**src/rtl/sim_tdm_stim_gen.sv**
```systemverilog
// Multi-channel TDM stimulus generator that feeds the FIR filter input in
// place of the ADC/RF front end. Emits one valid per slot with sync/last
// framing, the slot index and a selectable data pattern.
module sim_tdm_stim_gen #(
  parameter int          NUM_CHN      = 4,
  parameter int          NUM_CYCLE    = 4,
  parameter int          DATA_W       = 16,
  parameter int          BURST_FRAMES = 8,
  parameter logic [15:0] LFSR_SEED    = 16'hACE1,
  localparam int         CHN_W        = (NUM_CHN > 1) ? $clog2(NUM_CHN) : 1
) (
  input  logic              clk,
  input  logic              rstn,
  input  logic              en_i,
  input  logic              trig_i,
  input  logic [1:0]        mode_i,
  input  logic [1:0]        data_sel_i,
  output logic              sim_valid_o,
  output logic              sim_sync_o,
  output logic              sim_last_o,
  output logic [CHN_W-1:0]  sim_chn_o,
  output logic [DATA_W-1:0] sim_data_o,
  output logic              busy_o
);

  localparam int CYC_W = (NUM_CYCLE > 1) ? $clog2(NUM_CYCLE) : 1;
  localparam int BC_W  = (BURST_FRAMES > 1) ? $clog2(BURST_FRAMES) : 1;

  localparam logic [CYC_W-1:0] CYC_LAST   = CYC_W'(NUM_CYCLE - 1);
  localparam logic [CHN_W-1:0] SLOT_LAST  = CHN_W'(NUM_CHN - 1);
  localparam logic [BC_W-1:0]  BURST_LAST = BC_W'(BURST_FRAMES - 1);

  localparam logic [0:0] ST_IDLE = 1'b0;
  localparam logic [0:0] ST_RUN  = 1'b1;

  localparam logic [1:0] MODE_SINGLE = 2'd0;
  localparam logic [1:0] MODE_CONT   = 2'd1;
  localparam logic [1:0] MODE_BURST  = 2'd2;
  localparam logic [1:0] MODE_FREE   = 2'd3;

  localparam logic [1:0] SEL_TAG  = 2'd0;
  localparam logic [1:0] SEL_RAMP = 2'd1;
  localparam logic [1:0] SEL_LFSR = 2'd2;

  logic [0:0]        state_q, state_d;
  logic [1:0]        mode_q, mode_d;
  logic [CYC_W-1:0]  cyc_q, cyc_d;
  logic [CHN_W-1:0]  slot_q, slot_d;
  logic [BC_W-1:0]   burst_q, burst_d;
  logic [DATA_W-1:0] frame_q, frame_d;
  logic [DATA_W-1:0] ramp_q;
  logic [15:0]       lfsr_q, lfsr_nxt;
  logic              trig_r, trig_rise;
  logic              cyc_end, frame_end, valid_d;
  logic [DATA_W-1:0] pat;

  // Frame sequencing: start/restart/stop decisions and slot/cycle counters
  always_comb begin
    state_d   = state_q;
    mode_d    = mode_q;
    cyc_d     = cyc_q;
    slot_d    = slot_q;
    burst_d   = burst_q;
    frame_d   = frame_q;
    trig_rise = trig_i & ~trig_r;
    cyc_end   = (cyc_q == CYC_LAST);
    frame_end = cyc_end && (slot_q == SLOT_LAST);
    // Gating with en_i stops a valid that would otherwise be issued on the abort edge.
    valid_d   = en_i && (state_q == ST_RUN) && (cyc_q == '0);

    if (!en_i) begin
      state_d = ST_IDLE;
      cyc_d   = '0;
      slot_d  = '0;
      burst_d = '0;
    end else if (state_q == ST_IDLE) begin
      if ((mode_i == MODE_FREE) || trig_rise) begin
        state_d = ST_RUN;
        mode_d  = mode_i;
        cyc_d   = '0;
        slot_d  = '0;
        burst_d = '0;
      end
    end else begin
      if (frame_end) frame_d = frame_q + DATA_W'(1);

      // A retrigger wins over the end-of-frame decision taken on the same edge.
      if ((mode_q != MODE_FREE) && trig_rise) begin
        cyc_d   = '0;
        slot_d  = '0;
        burst_d = '0;
      end else if (frame_end) begin
        cyc_d  = '0;
        slot_d = '0;
        case (mode_q)
          MODE_SINGLE: state_d = ST_IDLE;
          MODE_CONT:   if (!trig_i) state_d = ST_IDLE;
          MODE_BURST: begin
            if (burst_q == BURST_LAST) begin
              state_d = ST_IDLE;
              burst_d = '0;
            end else begin
              burst_d = burst_q + BC_W'(1);
            end
          end
          default:     state_d = ST_RUN;
        endcase
      end else if (cyc_end) begin
        cyc_d  = '0;
        slot_d = slot_q + CHN_W'(1);
      end else begin
        cyc_d = cyc_q + CYC_W'(1);
      end
    end
  end

  // Sample pattern selection and next LFSR state (x^16+x^14+x^13+x^11+1)
  always_comb begin
    lfsr_nxt = {lfsr_q[0] ^ lfsr_q[2] ^ lfsr_q[3] ^ lfsr_q[5], lfsr_q[15:1]};
    case (data_sel_i)
      SEL_TAG:  pat = DATA_W'({frame_q, slot_q});
      SEL_RAMP: pat = ramp_q;
      SEL_LFSR: pat = DATA_W'(lfsr_q);
      default:  pat = '0;
    endcase
  end

  // Sequencer state registers
  always_ff @(posedge clk or negedge rstn) begin
    if (!rstn) begin
      state_q <= ST_IDLE;
      mode_q  <= MODE_SINGLE;
      cyc_q   <= '0;
      slot_q  <= '0;
      burst_q <= '0;
      frame_q <= '0;
      trig_r  <= 1'b0;
    end else begin
      state_q <= state_d;
      mode_q  <= mode_d;
      cyc_q   <= cyc_d;
      slot_q  <= slot_d;
      burst_q <= burst_d;
      frame_q <= frame_d;
      trig_r  <= trig_i;
    end
  end

  // Output register plus ramp/LFSR generators, which advance only when used
  always_ff @(posedge clk or negedge rstn) begin
    if (!rstn) begin
      sim_valid_o <= 1'b0;
      sim_sync_o  <= 1'b0;
      sim_last_o  <= 1'b0;
      sim_chn_o   <= '0;
      sim_data_o  <= '0;
      ramp_q      <= '0;
      lfsr_q      <= LFSR_SEED;
    end else begin
      sim_valid_o <= valid_d;
      sim_sync_o  <= valid_d && (slot_q == '0);
      sim_last_o  <= valid_d && (slot_q == SLOT_LAST);
      if (valid_d) begin
        sim_chn_o  <= slot_q;
        sim_data_o <= pat;
        if (data_sel_i == SEL_RAMP) ramp_q <= ramp_q + DATA_W'(1);
        if (data_sel_i == SEL_LFSR) lfsr_q <= lfsr_nxt;
      end
    end
  end

  assign busy_o = (state_q == ST_RUN);

endmodule

```
**config.mk**
```make
export PLATFORM = ihp-sg13g2
export DESIGN_NAME = sim_tdm_stim_gen
export DESIGN_NICKNAME = d
export VERILOG_FILES = /design/src/rtl/sim_tdm_stim_gen.sv
export SDC_FILE = /design/constraint.sdc
export NUM_CORES = 1
export LEC_CHECK = 0
export BUFFER_PORTS_ARGS = -buffer_cell sg13g2_buf_1
export CAP_MARGIN = 30
export CORE_MARGIN = 25
export CORE_UTILIZATION = 60
export DETAILED_ROUTE_END_ITERATION = 10
export PLACE_DENSITY = 0.9
export SETUP_SLACK_MARGIN = 0.2
export SLEW_MARGIN = 20
export SYNTH_ARGS = -nofsm -noshare
export SYNTH_HDL_FRONTEND = slang
export SYNTH_SLANG_ARGS = --single-unit
```
**constraint.sdc**
```tcl
create_clock -name clk -period 1.55 [get_ports clk]
set_input_delay 0.31 -clock clk [delete_from_list [all_inputs] [get_ports clk]]
set_output_delay 0.31 -clock clk [all_outputs]
set_load 0.02 [all_outputs]
```
Word level (Yosys, flattened, before mapping)
Index checks and enable logic that the tools add are counted.

Add/sub/neg operators: 5. Equality and inequality tests: 13. Muxes and demuxes: 27. Bitwise operators: 6. Reduce and logical (&&, ||, !) cells: 17.

Operator list (count): one-hot mux 16 bit (3 select lines) (1); adder 16 x 1 -> 16 bit (second input constant) (2); 2-to-1 mux 2 bit (11); 2-to-1 mux 3 bit (7); equality test 2 bit (second input constant) (5); AND reduction 3 bit (3); zero test 2 bit (4); != test 4 x 2 -> 1 bit (second input constant) (2); 2-to-1 mux 1 bit (7); logical AND 1 bit (6); AND reduction 2 bit (3); != test 5 x 2 -> 1 bit (second input constant) (1); adder 2 x 1 -> 2 bit (second input constant) (2); equality test 2 x 1 -> 1 bit (second input constant) (2); adder 3 x 1 -> 3 bit (second input constant) (1); equality test 3 bit (second input constant) (1); != test 3 x 1 -> 1 bit (second input constant) (1); one-hot mux 1 bit (3 select lines) (1); bitwise XOR 1 bit (3); != test 2 bit (second input constant) (1); inverter 1 bit (2); bitwise AND 1 bit (1); logical OR 1 bit (1).

Flip-flop bits (word level): 80. Input port bits: 8. Output and inout bits: 22. Word-level logic and storage cells: 82.

Logic depth before layout (Yosys ltp)
Gate-level depths: netlist of run 1.

Word-level depth: 7. Depth in mapped cells: 6. Mapped depth without buffers: 4.

Least setup slack after synthesis of run 1
Ideal clock, no wire load.

Path type: input-to-reg. From: input port data_sel_i[0]. To: register ramp_q[14]. Library setup time: 124 ps. Data arrival time: 992 ps. Required time: 1426 ps. Setup slack: 434 ps. Cell stages on the path: 5. Buffers on the path: 2. Path through: buf_2 > nand4_1 > buf_4 > nor4_1 > xor2_1.

Word-level cells in the longest chain between the ends: 2.

RTL lines: start: declaration (RTL line 17) `input logic [1:0] data_sel_i,`; equality test 2 x 1 -> 1 bit (RTL line 166) `if (data_sel_i == SEL_RAMP) ramp_q <= ramp_q + DATA_W'(1);`; AND reduction 2 bit (no source line); end signal: assignment (RTL line 166); end: declaration (RTL line 51) `logic [DATA_W-1:0] ramp_q;`.

Every way passes these cells. A chain may end at the register's enable or synchronous reset.

Worst setup path in the final report of run 1
From: register ramp_q[2]. To: register ramp_q[14].

Word-level cells in the longest chain between the ends: 1.

RTL lines (RTL line): adder 16 x 1 -> 16 bit (166).

Every way passes these cells.

==> results.json, run 1 <==
{
  "fin_skew_ps": 7.359,
  "drive_above_1_share_pct": 7.692,
  "final-hold-violation-count": 0,
  "grt_pass1_wl_mm": 17.34,
  "drv_fanout": 1,
  "grt_usage_pct": 6.517,
  "syn-cell-area_sq_um": 6577,
  "cp_max_fo": 8,
  "postSynthAreaPerCell_sq_um": 19.29,
  "die_x_microns": 154.7,
  "worstPathCellList": "and4_1, nand4_1, buf_2, nor4_1, xor2_1",
  "setup_viol": 0,
  "fin_tns_setup_ps": 0,
  "ys_seq_area_share_pct": 58.10,
  "routedWlPerCell_microns": 26.04,
  "antenna-diode-count": 0,
  "num_rows": 27,
  "area_growth_pct": 12.33,
  "cpLargestDelayFamily": "simple AND/OR/NAND/NOR gates",
  "antenna_found_initial": 0,
  "syn_nets": 349,
  "worstPathRequired_ps": 1750,
  "top_layer": "Metal4",
  "status": "finished, violations left",
  "post-route-period-util_pct": 82.01,
  "h-tree-depth": 4,
  "slew_violations": 0,
  "layout_commonest_cell": "dfrbpq_1",
  "postCtsHoldBufs": 0,
  "ant_nets": 0,
  "ir_drop_mv": 15.93,
  "cts.root.buffer_cell": "buf_4",
  "max_stage_delay_ps": 250,
  "final_cells": 416,
  "ys_top_cells_by_area": "dfrbpq_1, mux2_1, o21ai_1",
  "grt_remaining_overflow": 0,
  "placed_cells": 395,
  "place_congestion": 0.5040,
  "dieArea_sq_um": 23930,
  "slowest_stage": "dfrbpq_1",
  "cts_buffer_depth": 2,
  "ys_ff_latch": 78,
  "port_buffers": 29,
  "drt_first_pass_iters": 4,
  "initial_core_util_pct": 61.87,
  "max-slew-margin-rel_pct": 87.88,
  "path_class": "reg2reg",
  "layout_common_cells": "dfrbpq_1, buf_1, nand2_1",
  "ys.flop_type": "dfrbpq_1",
  "hpwlAfterDp_mm": 8.400,
  "grt_start_max_net_pins": 17,
  "worst_slew_pin_slew_ps": 303.9,
  "cts_buffers": 17,
  "yosysTopAreaCellShare_pct": 58.10,
  "wl_metal4_microns": 291,
  "synth_cell_types": 30,
  "die_h_microns": 154.7,
  "violations": "max-fanout violations",
  "start_kind": "register",
  "rsz0062_at_grt": "no",
  "power.density_nw_per_um2": 703.5,
  "cts_tree": "done",
  "fillers": 463,
  "leakage_nw": 249.4,
  "metal2_length_mm": 6.217,
  "clock_latency_ps": 330,
  "core_area_sq_um": 10630,
  "reg2reg_slack_ps": 280,
  "grt_pass1_vias": 2678,
  "multi_input_area_sq_um": 2520,
  "maxCapViolations": 0,
  "wl_metal3_mm": 4.324,
  "yosys_warnings": 1,
  "clk_pin_slew_worst_paths_ps": 30,
  "hp-class": "in2reg",
  "vias_per_cell": 6.428,
  "cp.arrival_ps": 1480,
  "netlist_instances": 341,
  "nets": 424,
  "cp-end-kind": "register",
  "synth_top_cell_by_area": "dfrbpq_1",
  "drc": 0,
  "taps": 0,
  "regArea_sq_um": 3821,
  "max_freq_ghz": 0.7867,
  "pin_count": 30,
  "vias": 2674,
  "drt_iter0_drc": 131,
  "cts.sinks": 78,
  "worst-path-buf-inv": 1,
  "layout_min_cycle_time_ps": 1271,
  "wirelength_mm": 10.83
}
[Yosys cell counts, types with 5 or more instances]
master	instances
dfrbpq_1	78
nand2_1	46
o21ai_1	39
xnor2_1	22
mux2_1	21
inv_1	19
a22oi_1	16
nand4_1	11
xor2_1	11
nor2_1	8
nor3_1	8
nor4_1	8
buf_1	7
buf_2	7
a21o_1	6
nand3_1	6
nand2b_1	5
[path summary, 6_finish.rpt]
kind / start / endpoint / cells past startpoint
worst min-delay path: trig_i / trig_r / 1
min in group asynchronous: rstn / lfsr_q[3] / 1
worst max register to register: ramp_q[2] / ramp_q[14] / 5
worst min register to register: sim_data_o[3] / sim_data_o[3] / 2
worst max-delay path: ramp_q[2] / ramp_q[14] / 5
max in group asynchronous: rstn / frame_q[11] / 3
[layout make-up]
cell class	count	share of cell area, %
clock buffer	17	5.305
clock inverter	2	0.1473
inverter	19	1.400
multi-input combinational	228	34.11
sequential	78	51.72
timing repair buffer	72	7.318
[flip-flops by register name, indices dropped and copies added, names as in the netlist]
name         flops
burst_q          3
busy_o           1
cyc_q            2
frame_q         14
lfsr_q          16
mode_q           2
ramp_q          16
sim_chn_o        2
sim_data_o      16
sim_last_o       1
sim_sync_o       1
sim_valid_o      1
slot_q           2
trig_r           1
[metrics by stage]
stage	util [%]	hold slack, ps	setup WS, ps	cell area (sq um)	total power [mW]
2_1_floorplan	-	255.9	433.7	6577	3.702
3_3_place_gp	65.39	268.8	255.4	6951	3.892
3_5_place_dp	65.39	273.8	204.0	6951	3.943
4_1_cts	69.18	72.63	217.1	7354	5.223
5_1_grt	69.50	66.32	202.2	7388	5.400
6_report	69.50	88.34	278.8	7388	5.198
[repair_timing]
action                     CTS  global route
gates resized for setup      0             2
setup buffers                0             2
setup endpoints to repair    0             9
[routing by layer]
layer   global-route usage (%)  vias up
Metal5                       0        -
Metal1                       -     1403
Metal2                   17.54     1205
Metal4                  0.1526        0
Metal3                   9.352       66
[cells by family after synthesis]
kind of cell,after synthesis,synth area share [%]
simple gates,110,15.39
xor+xnor,33,7.283
compound gates,64,9.674
buf+inv,35,3.752
mux,21,5.794
flops,78,58.10
[power breakdown]
group	switching [mW]	internal [mW]
combinational	0.341	0.226
clock	0.501	0.781
sequential	0.172	3.18
No activity file was read; power rests on OpenSTA's default activity.
==> run 2, diff against run 1 <==
CORE_UTILIZATION = 53   (was 60)
PLACE_DENSITY = 0.84   (was 0.9)
clock period = 1.1 ns   (was 1.55 ns; I/O delays follow)
==> results.json, run 2 (synthesized netlist as in run 1, its figures left out) <==
{
  "status": "finished, violations left",
  "violations": "max-fanout violations, negative setup slack",
  "rsz0062_at_grt": "yes",
  "drt_iter0_drc": 355,
  "max-slew-margin-rel_pct": 89.77,
  "max_freq_ghz": 0.8520,
  "antenna_found_initial": 0,
  "worstHoldStart": "mode_i[0]",
  "clk_pin_slew_worst_paths_ps": 40,
  "ir_drop_mv": 7.779,
  "cts_buffer_depth": 2,
  "setup_viol": 15,
  "fin_tns_setup_ps": -474.6,
  "reg2regPathDepth": 6,
  "layout_commonest_cell": "buf_1",
  "num_rows": 29,
  "initial_core_util_pct": 54.11,
  "vias": 3195,
  "worst-path-buf-inv": 2,
  "top_usage_layer": "Metal2",
  "r2r-start": "cyc_q[1]",
  "reg2reg_slack_ps": -70,
  "metal4_usage_pct": 0.2256,
  "routedWlPerCell_microns": 29.52,
  "worstPathRequired_ps": 1320,
  "die_x_microns": 161.4,
  "grt_start_max_net_pins": 17,
  "use_metal2_pct": 20.02,
  "h-tree-depth": 4,
  "dieArea_sq_um": 26050,
  "reg_top3": "lfsr_q x16, ramp_q x16, sim_data_o x16",
  "cts.root.buffer_cell": "buf_4",
  "slowest_stage": "dfrbpq_2",
  "hp-class": "in2reg",
  "max_stage_delay_ps": 210,
  "place_congestion": 0.5128,
  "fin_skew_ps": 6.260,
  "area_growth_pct": 36.08,
  "worst_slew_pin_slew_ps": 256.4,
  "nets": 483,
  "start_kind": "register",
  "leakage_nw": 287.5,
  "reg2reg_to": "frame_q[12]",
  "core_area_sq_um": 12150,
  "min_path_cells": 2,
  "timing.hold.ws_ps": 88.18,
  "placed_cells": 418,
  "worstPathCellList": "nand4_1, buf_4, nor4_2, buf_1, nand3_1, xnor2_1",
  "path_class": "reg2reg",
  "whs_endpoint": "mode_q[0]",
  "cpLargestDelayFamily": "simple AND/OR/NAND/NOR gates",
  "hpwlAfterDp_mm": 8.570,
  "maxCapViolations": 0,
  "final_cells": 488,
  "pin_count": 30,
  "ant_nets": 0,
  "metal3_usage_pct": 8.962,
  "cts_buffers": 17,
  "grt_pass1_wl_mm": 20.57,
  "drt_first_pass_iters": 4,
  "cts_tree": "done",
  "clock_latency_ps": 340,
  "cts.sinks": 78,
  "power.density_nw_per_um2": 901.7,
  "fin_ws_ps": -73.67,
  "final-hold-violation-count": 0,
  "wirelength_mm": 14.41,
  "cp.arrival_ps": 1390,
  "grt_remaining_overflow": 0,
  "layout_common_cells": "buf_1, dfrbpq_1, buf_8",
  "grt_pass1_vias": 3009,
  "taps": 0,
  "layout_min_cycle_time_ps": 1174,
  "slew_violations": 0,
  "die_h_microns": 161.4,
  "drc": 0,
  "drive_above_1_share_pct": 32.79,
  "final_area_sq_um": 8950,
  "grt_usage_pct": 6.967,
  "cp_max_fo": 5,
  "antenna-diode-count": 0,
  "cp-end-kind": "register",
  "vias_per_cell": 6.547,
  "port_buffers": 29,
  "post-route-util_pct": 73.64,
  "post-route-period-util_pct": 106.7,
  "drv_fanout": 1,
  "place_area_sq_um": 7334
}
## run 2: cell count changes in the layout (fill, tap and decap cells not counted), sizes merged
cell | previous run | this run
buf | 89 | 160
dlygate4sd3 | 0 | 1
## run 2: what timing repair did
item | in CTS | in global routing
hold buffers | 1 | 0
endpoints found under the setup margin | 66 | 91
hold endpoints to repair | 1 | 0
pin swaps | 31 | 20
setup buffers | 22 | 15
gates resized for setup | 63 | 77
## run 2: worst max-delay path by stage
stage                   from          end  slack, ps  depth (start not counted)
6_report            cyc_q[1]  frame_q[12]        -70                          6
4_1_cts            ramp_q[2]   ramp_q[11]          4                          6
3_5_place_dp            en_i   frame_q[9]        -80                          6
2_1_floorplan         busy_o   ramp_q[13]        110                          5
5_1_grt             cyc_q[1]  frame_q[12]       -140                          6
3_3_place_gp   data_sel_i[0]    lfsr_q[8]          4                          7
## run 2: where the power goes
part	total [mW]	switching [mW]	internal, mW
clock network	2.03	0.797	1.23
registers	4.82	0.304	4.51
logic	1.22	0.581	0.643
## run 2: stage by stage
step / setup WS (ps) / power, mW
after global routing: -141.1 / 8.383
after global placement: 4.495 / 5.539
final: -73.67 / 8.071
after floorplan: 105.7 / 5.231
after CTS: 3.761 / 7.699
after detailed placement: -75.37 / 5.593
## run 2: cell type report
cell class              instances  area [sq um]
clock inverters                 2         10.89
repair buffers                131          1764
multi-input cells             228          2720
inverters                      19         108.9
flip-flops and latches         78          3861
clock buffers                  30         486.3
fillers                       454          3204
## run 2: layer usage
| layer | vias to the layer above | routed length [microns] |
|---|---|---|
| Metal1 | 1543 | - |
| Metal5 | - | 36 |
| Metal4 | 2 | 883 |
| Metal3 | 142 | 5095 |
| Metal2 | 1508 | 8390 |
## run 2: worst register-to-register path, delay by kind of cell, from the launching register on
family	cells	stage delay [ps]
xor gates and xnor gates	1	100
buffers and inverters	2	270
DFF	1	210
and+or+nand+nor	3	480
==> run 3, diff against run 2 <==
==> constraint.sdc (replaced) <==
create_clock -name clk -period 1.1 [get_ports clk]
set_input_delay 0.22 -clock clk [delete_from_list [all_inputs] [get_ports clk]]
set_output_delay 0.22 -clock clk [all_outputs]
set_load 0.01 [all_outputs]
==> results.json, run 3 (synthesized netlist as in run 1, its figures left out) <==
{
  "setup_viol": 8,
  "cts.root.buffer_cell": "buf_4",
  "core_area_sq_um": 12150,
  "place_area_sq_um": 7319,
  "cts_buffer_depth": 2,
  "grt_pass1_wl_mm": 20.53,
  "pin_count": 30,
  "drc": 0,
  "dp_slack_ps": -20.49,
  "worstPathRequired_ps": 1290,
  "violations": "max-fanout violations, negative setup slack",
  "clock_latency_ps": 340,
  "port_buffers": 29,
  "fin_tns_setup_ps": -275.7,
  "num_rows": 29,
  "final_area_sq_um": 8827,
  "grt_remaining_overflow": 0,
  "vias_per_cell": 6.590,
  "placed_cells": 418,
  "area_growth_pct": 34.21,
  "drt_first_pass_iters": 4,
  "ant_nets": 0,
  "vias": 3262,
  "drive_above_1_share_pct": 28.69,
  "hpwlAfterDp_mm": 8.797,
  "initial_core_util_pct": 54.11,
  "hp-class": "in2reg",
  "layout_min_cycle_time_ps": 1168,
  "max-slew-margin-rel_pct": 90.70,
  "rsz0062_at_grt": "yes",
  "antenna_found_initial": 0,
  "antenna-diode-count": 0,
  "grt_pass1_vias": 2975,
  "nets": 491,
  "routedWlPerCell_microns": 30.54,
  "cts_tree": "done",
  "clk_pin_slew_worst_paths_ps": 40,
  "leakage_nw": 289.0,
  "power.density_nw_per_um2": 885.8,
  "fillers": 468,
  "cts.sinks": 78,
  "layout_common_cells": "buf_1, dfrbpq_1, o21ai_1",
  "maxCapViolations": 0,
  "path_class": "reg2reg",
  "ir_drop_mv": 11.54,
  "dieArea_sq_um": 26050,
  "status": "finished, violations left",
  "layout_commonest_cell": "buf_1",
  "die_x_microns": 161.4,
  "worst_slew_pin_slew_ps": 233.1,
  "grt_usage_pct": 7.111,
  "cts_buffers": 17,
  "die_h_microns": 161.4,
  "drt_iter0_drc": 295,
  "cp_max_fo": 4,
  "start_kind": "register",
  "drv_fanout": 1,
  "h-tree-depth": 4,
  "slew_violations": 0,
  "cp-end-kind": "register",
  "cp.arrival_ps": 1360,
  "grt_start_max_net_pins": 17,
  "fin_skew_ps": 6.765,
  "post-route-util_pct": 72.62,
  "fin_ws_ps": -67.77,
  "reg_top3": "lfsr_q x16, ramp_q x16, sim_data_o x16",
  "taps": 0,
  "max_freq_ghz": 0.8563,
  "final-hold-violation-count": 0,
  "final_cells": 495,
  "wirelength_mm": 15.12,
  "post-route-period-util_pct": 106.2,
  "place_congestion": 0.5116
}
-- run 3: cell types whose count changed in the layout (fill, tap and decap cells not counted), moves of 4 or more --
cell      previous run  this run
dfrbpq_2            22        12
buf_2               31        35
dfrbpq_1            56        66
buf_1               69        85
buf_8               47        31
-- run 3: where the power goes --
group          internal, mW  total (mW)  switching, mW
clock                  1.22        2.03          0.801
combinational         0.514        1.04          0.525
sequential             4.48        4.75          0.271
-- run 3: repair_timing --
| action | CTS | global route |
|---|---|---|
| setup endpoints to repair | 70 | 85 |
| resized for setup | 61 | 51 |
| hold buffers | 1 | 0 |
| hold endpoints to repair | 1 | 0 |
| pin swaps | 31 | 27 |
| setup buffers | 25 | 20 |
-- run 3: cell type report --
| type | count | area [sq um] | share of cell area, % |
|---|---|---|---|
| Clock buffer | 29 | 479.0 | 5.427 |
| Clock inverter | 2 | 10.89 | 0.1233 |
| Inverter | 19 | 108.9 | 1.233 |
| Multi-Input combinational cell | 228 | 2734 | 30.98 |
| Sequential cell | 78 | 3843 | 43.54 |
| Timing Repair Buffer | 139 | 1651 | 18.70 |
-- run 3: worst paths after layout --
check,from,end,slack (ps),depth (start not counted)
min in group asynchronous,rstn,sim_sync_o,200,1
worst min register to register,sim_data_o[11],sim_data_o[11],280,2
max in group asynchronous,rstn,frame_q[5],570,3
worst max-delay path,cyc_q[0],ramp_q[6],-70,7
worst max register to register,cyc_q[0],ramp_q[6],-70,7
worst min-delay path,mode_i[0],mode_q[0],90,2
-- run 3: metal layers --
metal	part of all wire [%]	global-route usage, %	routed length [microns]
Metal2	53	20.18	8068
Metal3	36	9.323	5378
Metal4	11	0.2603	1641
Metal5	0.20	0	30
-- run 3: worst max-delay path: stages, from the launching register on --
cell	delay (ps)
dfrbpq_2	190
buf_2	80
buf_2	80
or2_2	130
nor4_2	240
buf_1	140
nand2_2	50
xnor2_1	120
-- run 3: through the flow --
stage	hold WS (ps)	total power, mW
finish	93.58	7.819
global route	73.39	8.103
CTS	76.08	7.631
detailed placement	273.8	5.533
global placement	270.8	5.478
floorplan	248.6	5.170
